$ cat src/rtl/fifo_rd_unpacker.sv
// Read-side consumer of the async FIFO: issues reads, buffers up to two words,
// and serializes each word into OUT_WIDTH lanes (LSB lane first) on valid/ready.
module fifo_rd_unpacker #(
  parameter int DATA_WIDTH = 32,
  parameter int OUT_WIDTH  = 8,
  parameter int CNT_WIDTH  = 16
) (
  input  logic                  RClk,
  input  logic                  PresetFull,
  input  logic [DATA_WIDTH-1:0] fifo_data_in,
  input  logic                  fifo_empty_in,
  output logic                  fifo_read_en_out,
  output logic [OUT_WIDTH-1:0]  out_data,
  output logic                  out_valid,
  input  logic                  out_ready,
  output logic                  out_last,
  output logic [CNT_WIDTH-1:0]  word_count
);

  localparam int R  = DATA_WIDTH / OUT_WIDTH;
  localparam int LW = (R > 1) ? $clog2(R) : 1;
  localparam logic [LW-1:0] LAST_LANE = LW'(R - 1);

  generate
    if (DATA_WIDTH % OUT_WIDTH != 0) begin : g_bad_width
      $error("fifo_rd_unpacker: DATA_WIDTH must be a multiple of OUT_WIDTH");
    end
  endgenerate

  logic [1:0][DATA_WIDTH-1:0] buf_q, buf_d;
  logic                       wr_ptr_q, wr_ptr_d;
  logic                       rd_ptr_q, rd_ptr_d;
  logic [1:0]                 cnt_q, cnt_d;
  logic                       pend_q;
  logic [LW-1:0]              lane_q, lane_d;
  logic [CNT_WIDTH-1:0]       wcnt_q, wcnt_d;

  logic                       xfer, last_lane, pop;
  logic [R-1:0][OUT_WIDTH-1:0] cur_w;

  // A read in flight already owns a buffer slot, so it counts toward occupancy.
  assign fifo_read_en_out = !PresetFull && !fifo_empty_in &&
                            ((cnt_q + {1'b0, pend_q}) < 2'd2);

  assign cur_w      = buf_q[rd_ptr_q];
  assign out_valid  = (cnt_q != 2'd0);
  assign out_data   = cur_w[lane_q];
  assign last_lane  = (lane_q == LAST_LANE);
  assign out_last   = out_valid && last_lane;
  assign xfer       = out_valid && out_ready;
  assign pop        = xfer && last_lane;
  assign word_count = wcnt_q;

  always_comb begin
    buf_d    = buf_q;
    wr_ptr_d = wr_ptr_q;
    rd_ptr_d = rd_ptr_q;
    cnt_d    = cnt_q;
    lane_d   = lane_q;
    wcnt_d   = wcnt_q;

    if (pend_q) begin
      buf_d[wr_ptr_q] = fifo_data_in;
      wr_ptr_d        = !wr_ptr_q;
    end

    if (xfer) begin
      if (last_lane) begin
        lane_d   = '0;
        rd_ptr_d = !rd_ptr_q;
        wcnt_d   = wcnt_q + CNT_WIDTH'(1);
      end else begin
        lane_d   = lane_q + LW'(1);
      end
    end

    case ({pend_q, pop})
      2'b10:   cnt_d = cnt_q + 2'd1;
      2'b01:   cnt_d = cnt_q - 2'd1;
      default: cnt_d = cnt_q;
    endcase
  end

  always_ff @(posedge RClk or posedge PresetFull) begin
    if (PresetFull) begin
      buf_q    <= '0;
      wr_ptr_q <= 1'b0;
      rd_ptr_q <= 1'b0;
      cnt_q    <= '0;
      pend_q   <= 1'b0;
      lane_q   <= '0;
      wcnt_q   <= '0;
    end else begin
      buf_q    <= buf_d;
      wr_ptr_q <= wr_ptr_d;
      rd_ptr_q <= rd_ptr_d;
      cnt_q    <= cnt_d;
      pend_q   <= fifo_read_en_out;
      lane_q   <= lane_d;
      wcnt_q   <= wcnt_d;
    end
  end

endmodule

$ cat config.mk
export PLATFORM = ihp-sg13g2
export DESIGN_NAME = fifo_rd_unpacker
export DESIGN_NICKNAME = d
export VERILOG_FILES = /design/src/rtl/fifo_rd_unpacker.sv
export SDC_FILE = /design/constraint.sdc
export NUM_CORES = 1
export LEC_CHECK = 0
export BUFFER_PORTS_ARGS = -buffer_cell sg13g2_buf_4
export CAP_MARGIN = 20
export CORE_ASPECT_RATIO = 1.75
export CORE_MARGIN = 20
export CORE_UTILIZATION = 45
export DETAILED_ROUTE_END_ITERATION = 10
export PLACE_DENSITY = 0.73
export SKIP_CTS_REPAIR_TIMING = 1
export SLEW_MARGIN = 20
export SYNTH_ARGS = -nofsm -noshare
export SYNTH_HDL_FRONTEND = slang
export SYNTH_SLANG_ARGS = --single-unit
$ cat constraint.sdc
create_clock -name RClk -period 3.25 [get_ports RClk]
set_input_delay 0.325 -clock RClk [delete_from_list [all_inputs] [get_ports RClk]]
set_output_delay 0.325 -clock RClk [all_outputs]
set_load 0.1 [all_outputs]
* Word level (Yosys, flattened, before mapping)
Index checks and enable logic that the tools add are counted.
** Word-level totals
- Flip-flop bits (word level) :: 87
- Bits in latches :: 0
- Bits in writable memories :: 0
- ROM bits :: 0
- Memories kept :: 0
** Cells by class
- Add/subtract/negate cells :: 5
- Multipliers :: 0
- Divide/modulo/power cells :: 0
- Order comparisons :: 5
- Equal/unequal tests :: 3
- Shift-type cells :: 0
- Multiplexer cells :: 9
- Bitwise logic cells :: 0
- Reduce and logical (&&, ||, !) cells :: 13
** Operators with widths (count)
- two-way mux 32 bit :: 3
- bitwise mux 64 bit :: 1
- demux 32 bit (select 1 bit) :: 1
- adder 16 x 1 -> 16 bit, second input constant :: 1
- binary-select mux 8 bit (select 2 bit) :: 1
- two-way mux 8 bit :: 1
- logical AND 1 bit :: 6
- adder 2 x 1 -> 2 bit, second input constant :: 2
- == test 2 bit, second input constant :: 2
- logical NOT 1 bit :: 4
- < comparator 1 x 2 -> 1 bit, second input constant :: 2
- case mux 2 bit (2 select lines) :: 1
- nonzero test 2 bit :: 2
- < comparator 2 x 3 -> 1 bit, second input constant :: 1
- adder 2 x 1 -> 2 bit :: 1
- == test 2 x 1 -> 1 bit, second input constant :: 1
- < comparator 2 bit, second input constant :: 1
- two-way mux 2 bit :: 1
- AND reduction 2 bit :: 1
- subtractor 2 x 1 -> 2 bit, second input constant :: 1
- >= comparator 1 bit, second input constant :: 1

* Longest topological paths before layout
Gate-level depths: netlist (run 1).
- Depth after elaboration :: 5
- Depth in mapped cells :: 5
- Depth with buffers taken out :: 4

* Least setup slack after synthesis (run 1)
OpenSTA, ideal clock, no wires.
- Path type :: register to register
- From :: register pend_q
- To :: register pend_q
- Arrival time :: 1.343 ns
- Required time :: 2.852 ns
- Setup slack :: 1.509 ns
- Cell stages (with the launch flop) :: 4
- Path buffers :: 0
- Period minus slack after synthesis :: 1.741 ns
- Path through :: dfrbpq_1 nand2_1 xnor2_1 nor3_1
** On the way
- Word-level cells in the longest chain between the ends :: 3
** RTL lines
- start: declaration :: line 34 : logic pend_q;
- start signal: assignment :: line 98 : pend_q <= fifo_read_en_out;
- adder 2 x 1 -> 2 bit :: line 43 : ((cnt_q + {1'b0, pend_q}) < 2'd2);
- < comparator 2 bit :: line 43
- logical AND 1 bit :: line 42 : assign fifo_read_en_out = !PresetFull && !fifo_empty_in &&
- via fifo_read_en_out :: line 12 : output logic fifo_read_en_out,
The timed path passes the listed nets, and every way through them passes these cells.
A chain may end at the register's enable or synchronous reset.

* Final worst setup path (run 1)
- From :: register rd_ptr_q
- To :: output out_data[2]
** On the way
- Word-level cells in the longest chain between the ends :: 4
** RTL lines
- start: declaration :: line 32 : logic rd_ptr_q, rd_ptr_d;
- start signal: assignment :: line 96 : rd_ptr_q <= rd_ptr_d;
- two-way mux 32 bit (implied by the code) (2 in a row) :: line 45 : assign cur_w = buf_q[rd_ptr_q];
- binary-select mux 8 bit (select 2 bit) :: line 47 : assign out_data = cur_w[lane_q];
- two-way mux 8 bit (implied by the code) :: line 47
- end: declaration :: line 13 : output logic [OUT_WIDTH-1:0] out_data,
No other way between the ends. The select of a mux whose other input is x is not followed.

==> impl_metrics.py, run 1 <==
metrics = {
    "status": {
        "status": "finished, violations left",
        "violations": "fanout limit",
    },
    "critical_path": {
        "required_ps": 2920,
        "reg2reg_slack_ps": 1810,
        "crit_arrival_ps": 1640,
        "worst_setup_path_start_kind": "register",
        "critPathMaxStageDelay_ps": 300,
        "crit_fanout": 8,
        "critPathKind": "register to output port",
        "crit_chain": "buf_1 > buf_1 > mux4_1 > mux2_1 > buf_4",
        "end_kind": "output port",
        "worst_path_max_delay_cell": "dfrbpq_1",
        "path_common_cell": "buf_1",
    },
    "grt": {
        "grt_pass1_wl_mm": 17.7,
        "grt_max_degree": 17,
        "grt.overflow.total": 0,
        "grt_pass1_vias": 2471,
        "antenna_found_initial": 0,
        "grt_usage_pct": 6.06,
    },
    "timing": {
        "clock_skew_ps": 4.61,
        "finalSetupTns_ps": 0,
        "drv_fanout": 1,
        "tightest_slew_ps": 366,
        "fmax_ghz": 0.508,
        "hold_violations": 0,
        "period_needed_ps": 1970,
        "maxSlewViolCount": 0,
        "finalCritPeriodShare_pct": 60.5,
        "rsz0062_at_grt": "no",
        "setup_slack_ps": 1280,
        "max_slew_margin_pct": 85.4,
        "setup_viol": 0,
        "whs_ps": 176,
    },
    "floorplan": {
        "rows": 42,
        "dieArea_mm2": 0.0274,
        "fp.coreArea_mm2": 0.0149,
        "tap_cells": 0,
        "start_util_pct": 46.8,
        "die_w_um": 134,
        "pin_count": 63,
        "die_h_um": 205,
    },
    "finish": {
        "nets": 378,
        "areaGrowthSynthToFinish_pct": 25.8,
        "final_util_pct": 58.9,
        "drive_gt1_share_pct": 23.2,
        "final_common_cell": "dfrbpq_1",
        "num_antenna_cells": 0,
        "final_cell_mix": "87 x dfrbpq_1, 73 x mux2_1, 62 x buf_4",
    },
    "placed_design": {
        "post-place-ws_ps": 1580,
        "place_congestion": 0.497,
        "portBuffers": 62,
        "place_hpwl_mm": 8.81,
    },
    "logic_synthesis": {
        "yosysSeqAreaShare_pct": 61.2,
        "syn_nets": 281,
        "synth_seq_cells": 87,
        "yosys_warnings": 1,
        "synthesis.instances": 245,
        "synth.distinct_cells": 22,
        "syn-cell-area_mm2": 0.00696,
        "avgSynthCellArea_um2": 28.4,
    },
    "clock_network": {
        "cts.sinks": 87,
        "cts-buffers-inserted": 17,
        "clock_latency_ps": 290,
        "cts-root-buf": "buf_8",
        "clockBufferDepth": 2,
        "cts_tree": "done",
        "path_clk_slew_ps": 30,
        "h-tree-depth": 4,
    },
    "drt": {
        "drtIter0Drc": 92,
        "metal2Wirelength_mm": 6.63,
        "first_pass_iters": 4,
        "remaining_drc_errors": 0,
        "metal3_length_mm": 4.44,
        "wl_metal4_um": 58,
        "routedWlPerCell_um": 31.9,
        "vias": 2124,
        "vias_per_cell": 6.09,
        "final_antenna_net_count": 0,
        "wirelength_mm": 11.1,
    },
    "power_and_ir_drop": {
        "fin_total_pwr_w": 0.00496,
        "p_comb_share_pct": 32.6,
        "p_leak_nw": 458,
        "swShare_pct": 27.8,
        "intPower_w": 0.00358,
        "pwr-share-seq_pct": 45.9,
        "power_frac_clock_pct": 21.5,
        "max-vdd-ir-drop_v": 0.00420,
        "power.density_mw_per_mm2": 566,
        "p_switching_w": 0.00138,
    },
    "worst_hold_path": {
        "hp-class": "primary input to register",
    },
    "flow_run": {
        "cap_violations": 0,
    },
}
## cell usage after synthesis
master / count / share of area, %
and3_1: 1 / 0.18
and4_1: 1 / 0.21
buf_1: 9 / 0.94
buf_2: 2 / 0.26
buf_4: 2 / 0.42
dfrbpq_1: 87 / 61
inv_1: 2 / 0.16
mux2_1: 73 / 19
mux4_1: 16 / 8.8
nand2_1: 7 / 0.73
nand3_1: 4 / 0.52
nand4_1: 6 / 0.94
nor2_1: 1 / 0.10
nor2_2: 1 / 0.16
nor2b_1: 2 / 0.26
nor3_1: 2 / 0.26
nor4_1: 1 / 0.16
nor4_2: 1 / 0.31
o21ai_1: 1 / 0.13
or2_1: 2 / 0.26
xnor2_1: 16 / 3.3
xor2_1: 8 / 1.7
## layout make-up
type | count | area [µm²]
multi-input cells | 143 | 2580
flip-flops and latches | 87 | 4260
clock buffers | 17 | 749
repair buffers | 91 | 1110
clock inverters | 9 | 49.0
fillers | 716 | 6100
inverters | 2 | 10.9
## power groups by stage
stage	combinational, W	sequential (W)	clock [W]
5_1_grt	0.00171	0.00232	0.00112
3_3_place_gp	0.00162	0.00229	0
3_5_place_dp	0.00163	0.00230	0
4_1_cts	0.00164	0.00229	0.00108
2_1_floorplan	0.00124	0.00229	0
6_report	0.00162	0.00228	0.00106
## layer usage
layer / part of all wire (%) / GRT usage, %
Metal4: 0.52 / 0
Metal3: 40 / 8.58
Metal5: 0 / 0
Metal2: 60 / 16.6
## sequential cells by signal (all words and copies together), names as in the netlist
register    cells
buf_q          64
cnt_q           2
word_count     16
rd_ptr_q        1
lane_q          2
pend_q          1
wr_ptr_q        1
## final timing paths
kind	startpoint	end	depth (start not counted)
setup / recovery	rd_ptr_q$_DFFE_PP0P_	out_data[2]	5
setup reg to reg	lane_q[1]$_DFFE_PP0P_	word_count[7]$_DFFE_PP0P_	5
hold / removal	fifo_empty_in	pend_q$_DFF_PP0_	2
min in group asynchronous	PresetFull	buf_q[17]$_DFFE_PP0P_	3
max in group asynchronous	PresetFull	buf_q[50]$_DFFE_PP0P_	6
hold reg to reg	word_count[15]$_DFFE_PP0P_	word_count[15]$_DFFE_PP0P_	1
## metrics by stage
| step | instances | instance area (µm²) |
|---|---|---|
| after floorplan | 245 | 6960 |
| after global placement | 323 | 7960 |
| after detailed placement | 323 | 7960 |
| after CTS | 349 | 8760 |
| after global routing | 349 | 8760 |
| final | 349 | 8760 |
## worst max-delay path: cells and delay by family, from the launching register on
kind	cells	cell delay (ps)
buffers and inverters	3	640
muxes	2	410
DFF	1	300
## logic make-up (layout without fill, tap and decap cells)
kind of cell / after synthesis / in the layout / share of synthesized area (%)
buffers and inverters: 15 / 119 / 1.77
multiplexers: 89 / 89 / 27.8
AO/OA/AOI/OAI: 1 / 1 / 0.130
AND/OR/NAND/NOR: 29 / 29 / 4.09
XOR/XNOR: 24 / 24 / 5.00
flip-flops: 87 / 87 / 61.2
No activity file was read; power rests on OpenSTA's default activity.
==> run 2, diff against run 1 <==
clock period = 1.89 ns   (was 3.25 ns; I/O delays follow)
==> run 2 against run 1 <==
  * Non-clock buffer count down 2
  * Die area unchanged
  * The run still ends with fanout limit unresolved
  * Largest power group unchanged
  * Register-to-register slack worse by 1200 ps
  * Via count up 2.1%
  * Sequential share of layout area up 0.050 points
  * Core utilization down 0.061 points
  * Wire length down 0.40%
==> impl_metrics.py, run 2 (synthesis gave the netlist of run 1 again) <==
metrics = {
    "drt": {
        "wl_metal4_um": 18,
        "first_pass_iters": 4,
        "remaining_drc_errors": 0,
        "drtIter0Drc": 108,
        "wirelength_mm": 11.1,
        "metal3_length_mm": 4.69,
        "vias": 2169,
        "routedWlPerCell_um": 32.0,
        "vias_per_cell": 6.25,
        "final_antenna_net_count": 0,
        "metal2Wirelength_mm": 6.38,
    },
    "timing": {
        "finalCritPeriodShare_pct": 89.7,
        "tightest_slew_ps": 357,
        "setup_viol": 0,
        "max_slew_margin_pct": 85.8,
        "rsz0062_at_grt": "no",
        "finalSetupTns_ps": 0,
        "clock_skew_ps": 5.10,
        "maxSlewViolCount": 0,
        "period_needed_ps": 1700,
        "fmax_ghz": 0.590,
        "drv_fanout": 1,
        "hold_violations": 0,
    },
    "grt": {
        "grt_max_degree": 17,
        "grt_util_metal2_pct": 15.8,
        "busiest_layer": "Metal2",
        "grt_usage_pct": 6.04,
        "antenna_found_initial": 0,
        "gr-usage-metal3_pct": 9.08,
        "grt_pass1_wl_mm": 17.5,
        "grt_pass1_vias": 2444,
        "metal4_usage_pct": 0,
        "grt.overflow.total": 0,
    },
    "worst_hold_path": {
        "whs_endpoint": "pend_q$_DFF_PP0_",
        "hold_depth": 2,
        "hp-start": "fifo_empty_in",
        "hp-class": "primary input to register",
    },
    "finish": {
        "final_cell_mix": "87 x dfrbpq_1, 73 x mux2_1, 62 x buf_4",
        "drive_gt1_share_pct": 24.2,
        "top_register": "buf_q",
        "areaGrowthSynthToFinish_pct": 25.7,
        "final_area_mm2": 0.00875,
        "num_antenna_cells": 0,
        "final_common_cell": "dfrbpq_1",
        "largest_reg_flops": 64,
        "nets": 376,
    },
    "critical_path": {
        "reg2reg_to": "word_count[15]$_DFFE_PP0P_",
        "required_ps": 1700,
        "r2r_cells": 4,
        "critPathKind": "register to output port",
        "worst_setup_path_start_kind": "register",
        "end_kind": "output port",
        "worstReg2RegStart": "cnt_q[0]$_DFFE_PP0P_",
        "reg2reg_slack_ps": 630,
        "crit_fanout": 8,
        "crit_arrival_ps": 1510,
    },
    "placed_design": {
        "portBuffers": 62,
        "detailed_place.area_mm2": 0.00795,
        "place_congestion": 0.504,
        "place_hpwl_mm": 8.47,
    },
    "floorplan": {
        "rows": 42,
        "fp.coreArea_mm2": 0.0149,
        "tap_cells": 0,
        "start_util_pct": 46.8,
        "die_w_um": 134,
        "dieArea_mm2": 0.0274,
        "pin_count": 63,
        "die_h_um": 205,
    },
    "clock_network": {
        "clockBufferDepth": 2,
        "path_clk_slew_ps": 30,
        "cts_tree": "done",
        "cts-root-buf": "buf_8",
        "h-tree-depth": 4,
        "cts.sinks": 87,
        "cts-buffers-inserted": 17,
        "clock_latency_ps": 290,
    },
    "flow_run": {
        "cap_violations": 0,
    },
    "status": {
        "status": "finished, violations left",
        "violations": "fanout limit",
    },
    "power_and_ir_drop": {
        "max-vdd-ir-drop_v": 0.00822,
        "p_leak_nw": 462,
        "power.density_mw_per_mm2": 976,
    },
}
==> run 2: cell types whose count changed in the layout (fill, tap and decap cells not counted), sizes merged <==
| cell | before | now |
|---|---|---|
| buf | 108 | 106 |
==> run 2: area by class of cell <==
cell class / count / area [µm²]
fill: 702 / 6110
timing repair buffer: 89 / 1100
clock buffer: 17 / 749
inverter: 2 / 12.7
clock inverter: 9 / 49.0
sequential: 87 / 4260
multi-input combinational: 143 / 2580
==> run 2: worst max-delay path by stage <==
stage                                    start                to  slack, ps  depth (start not counted)
after floorplan               pend_q$_DFF_PP0_  pend_q$_DFF_PP0_        150                          3
after global placement    rd_ptr_q$_DFFE_PP0P_       out_data[2]        530                          4
after detailed placement  rd_ptr_q$_DFFE_PP0P_       out_data[2]        500                          4
after CTS                 rd_ptr_q$_DFFE_PP0P_       out_data[2]        160                          4
after global routing      rd_ptr_q$_DFFE_PP0P_       out_data[2]         80                          4
final                     rd_ptr_q$_DFFE_PP0P_       out_data[2]        190                          4
==> run 2: stage by stage <==
step / setup WS (ps) / hold WS, ps / std cells / util, % / total power, W
floorplan: 149 / 266 / 245 / - / 0.00605
global placement: 525 / 274 / 321 / 53.5 / 0.00671
detailed placement: 501 / 275 / 321 / 53.5 / 0.00674
CTS: 164 / 19.4 / 347 / 58.9 / 0.00862
global route: 83.1 / 11.2 / 347 / 58.9 / 0.00887
finish: 194 / 38.2 / 347 / 58.9 / 0.00854
==> run 2: where the power goes <==
group          switching (W)  internal, W
clock network       0.000558      0.00128
registers           0.000355      0.00358
logic                0.00147      0.00130
==> run 2: routing by layer <==
metal	share of wire, %	up-vias
Metal5	0	-
Metal4	0.16	0
Metal3	42	4
Metal2	58	981
Metal1	-	1184
==> run 2: worst max-delay path: stages, from the launching register on <==
cell and delay (ps):
dfrbpq_1 350, buf_1 310, mux4_1 290, mux2_1 120, buf_4 140
==> run 3, diff against run 2 <==
PLACE_DENSITY = default   (was 0.73)
PLACE_DENSITY_LB_ADDON = 0.15   (was default)
==> run 3 against run 2 <==
  * The flow still finishes with violations (fanout limit)
  * Register-to-register slack got worse by 70 ps
  * Sequential cell count did not move
  * Clock skew barely moved
  * Non-clock buffer count rose by 3
  * Critical endpoint is now out_data[4]
==> impl_metrics.py, run 3 (synthesis gave the netlist of run 1 again) <==
metrics = {
    "status": {
        "status": "finished, violations left",
        "violations": "fanout limit",
    },
    "worst_hold_path": {
        "hold_depth": 2,
        "whs_endpoint": "pend_q$_DFF_PP0_",
        "hp-start": "fifo_empty_in",
        "hp-class": "primary input to register",
    },
    "drt": {
        "vias": 2151,
        "final_antenna_net_count": 0,
        "wl_metal4_um": 134,
        "metal2Wirelength_mm": 6.38,
        "metal3_length_mm": 5.06,
        "vias_per_cell": 6.15,
        "drtIter0Drc": 66,
        "wirelength_mm": 11.6,
        "remaining_drc_errors": 0,
        "first_pass_iters": 4,
        "routedWlPerCell_um": 33.1,
    },
    "power_and_ir_drop": {
        "p_leak_nw": 461,
        "max-vdd-ir-drop_v": 0.00947,
        "power.density_mw_per_mm2": 972,
    },
    "finish": {
        "drive_gt1_share_pct": 24.3,
        "final_common_cell": "dfrbpq_1",
        "fill_cells": 706,
        "final_cell_mix": "87 x dfrbpq_1, 73 x mux2_1, 63 x buf_4",
        "areaGrowthSynthToFinish_pct": 26.1,
        "top_register": "buf_q",
        "final_area_mm2": 0.00878,
        "largest_reg_flops": 64,
        "nets": 379,
        "register_area_mm2": 0.00426,
        "multi_input_area_mm2": 0.00258,
        "num_antenna_cells": 0,
    },
    "timing": {
        "finalSetupTns_ps": 0,
        "hold_violations": 0,
        "max_slew_margin_pct": 82.8,
        "tightest_slew_ps": 431,
        "clock_skew_ps": 5.35,
        "rsz0062_at_grt": "no",
        "period_needed_ps": 1630,
        "finalCritPeriodShare_pct": 86.1,
        "setup_viol": 0,
        "maxSlewViolCount": 0,
        "drv_fanout": 1,
        "fmax_ghz": 0.615,
    },
    "critical_path": {
        "worst_setup_path_start_kind": "register",
        "crit_fanout": 8,
        "reg2reg_to": "word_count[15]$_DFFE_PP0P_",
        "required_ps": 1700,
        "worstReg2RegStart": "word_count[2]$_DFFE_PP0P_",
        "r2r_cells": 4,
        "critPathKind": "register to output port",
        "crit_arrival_ps": 1440,
        "reg2reg_slack_ps": 560,
        "end_kind": "output port",
    },
    "clock_network": {
        "clockBufferDepth": 2,
        "h-tree-depth": 4,
        "path_clk_slew_ps": 30,
        "cts-root-buf": "buf_8",
        "cts_tree": "done",
        "clock_latency_ps": 290,
        "cts-buffers-inserted": 17,
        "cts.sinks": 87,
    },
    "grt": {
        "grt_max_degree": 17,
        "antenna_found_initial": 0,
        "grt_pass1_wl_mm": 18.0,
        "grt_usage_pct": 6.23,
        "grt.overflow.total": 0,
        "grt_pass1_vias": 2505,
    },
    "floorplan": {
        "die_w_um": 134,
        "pin_count": 63,
        "die_h_um": 205,
        "tap_cells": 0,
        "dieArea_mm2": 0.0274,
        "start_util_pct": 46.8,
        "rows": 42,
        "fp.coreArea_mm2": 0.0149,
    },
    "placed_design": {
        "detailed_place.area_mm2": 0.00798,
        "place_hpwl_mm": 8.98,
        "portBuffers": 62,
        "place_congestion": 0.502,
    },
    "flow_run": {
        "cap_violations": 0,
    },
}
-- run 3: cell types whose count changed in the layout (fill, tap and decap cells not counted) --
cell	change
buf_4	+1
buf_1	+2
-- run 3: cell type report --
cell class	instances	share of cell area (%)
clock buffer	17	8.54
clock inverter	9	0.558
multi-input combinational	143	29.4
timing repair buffer	92	12.9
sequential	87	48.6
inverter	2	0.145
-- run 3: per-stage QoR --
step	util (%)	worst slack (ps)	hold WS, ps	instances	power, W
after floorplan	-	149	266	245	0.00605
after global placement	53.7	566	277	324	0.00673
after detailed placement	53.7	556	276	324	0.00676
after CTS	59.1	227	17.1	350	0.00862
after global routing	59.1	166	18.8	350	0.00885
final	59.1	263	38.9	350	0.00853
-- run 3: how the worst max path moves through the flow --
stage                                startpoint          endpoint  slack (ps)  cells past startpoint
after floorplan                pend_q$_DFF_PP0_  pend_q$_DFF_PP0_         150                      3
after global placement    lane_q[0]$_DFFE_PP0P_       out_data[3]         570                      4
after detailed placement  lane_q[0]$_DFFE_PP0P_       out_data[4]         560                      4
after CTS                 lane_q[0]$_DFFE_PP0P_       out_data[4]         230                      4
after global routing      lane_q[0]$_DFFE_PP0P_       out_data[4]         170                      4
final                     lane_q[0]$_DFFE_PP0P_       out_data[4]         260                      4
-- run 3: report_power, final --
part	switching [W]	internal [W]	total [W]
clock network	0.000558	0.00128	0.00184
registers	0.000346	0.00358	0.00392
logic	0.00146	0.00131	0.00277
total	0.00237	0.00616	0.00853
-- run 3: metal layers --
metal	part of all wire [%]	up-vias	global-route usage, %
Metal1	-	1185	-
Metal2	55	946	15.7
Metal3	44	20	9.86
Metal4	1.2	0	0
Metal5	0	-	0
-- run 3: critical path, stage by stage (launching register included) --
cell and delay [ps]:
dfrbpq_1 340, buf_2 260, mux4_1 270, mux2_1 130, buf_4 140
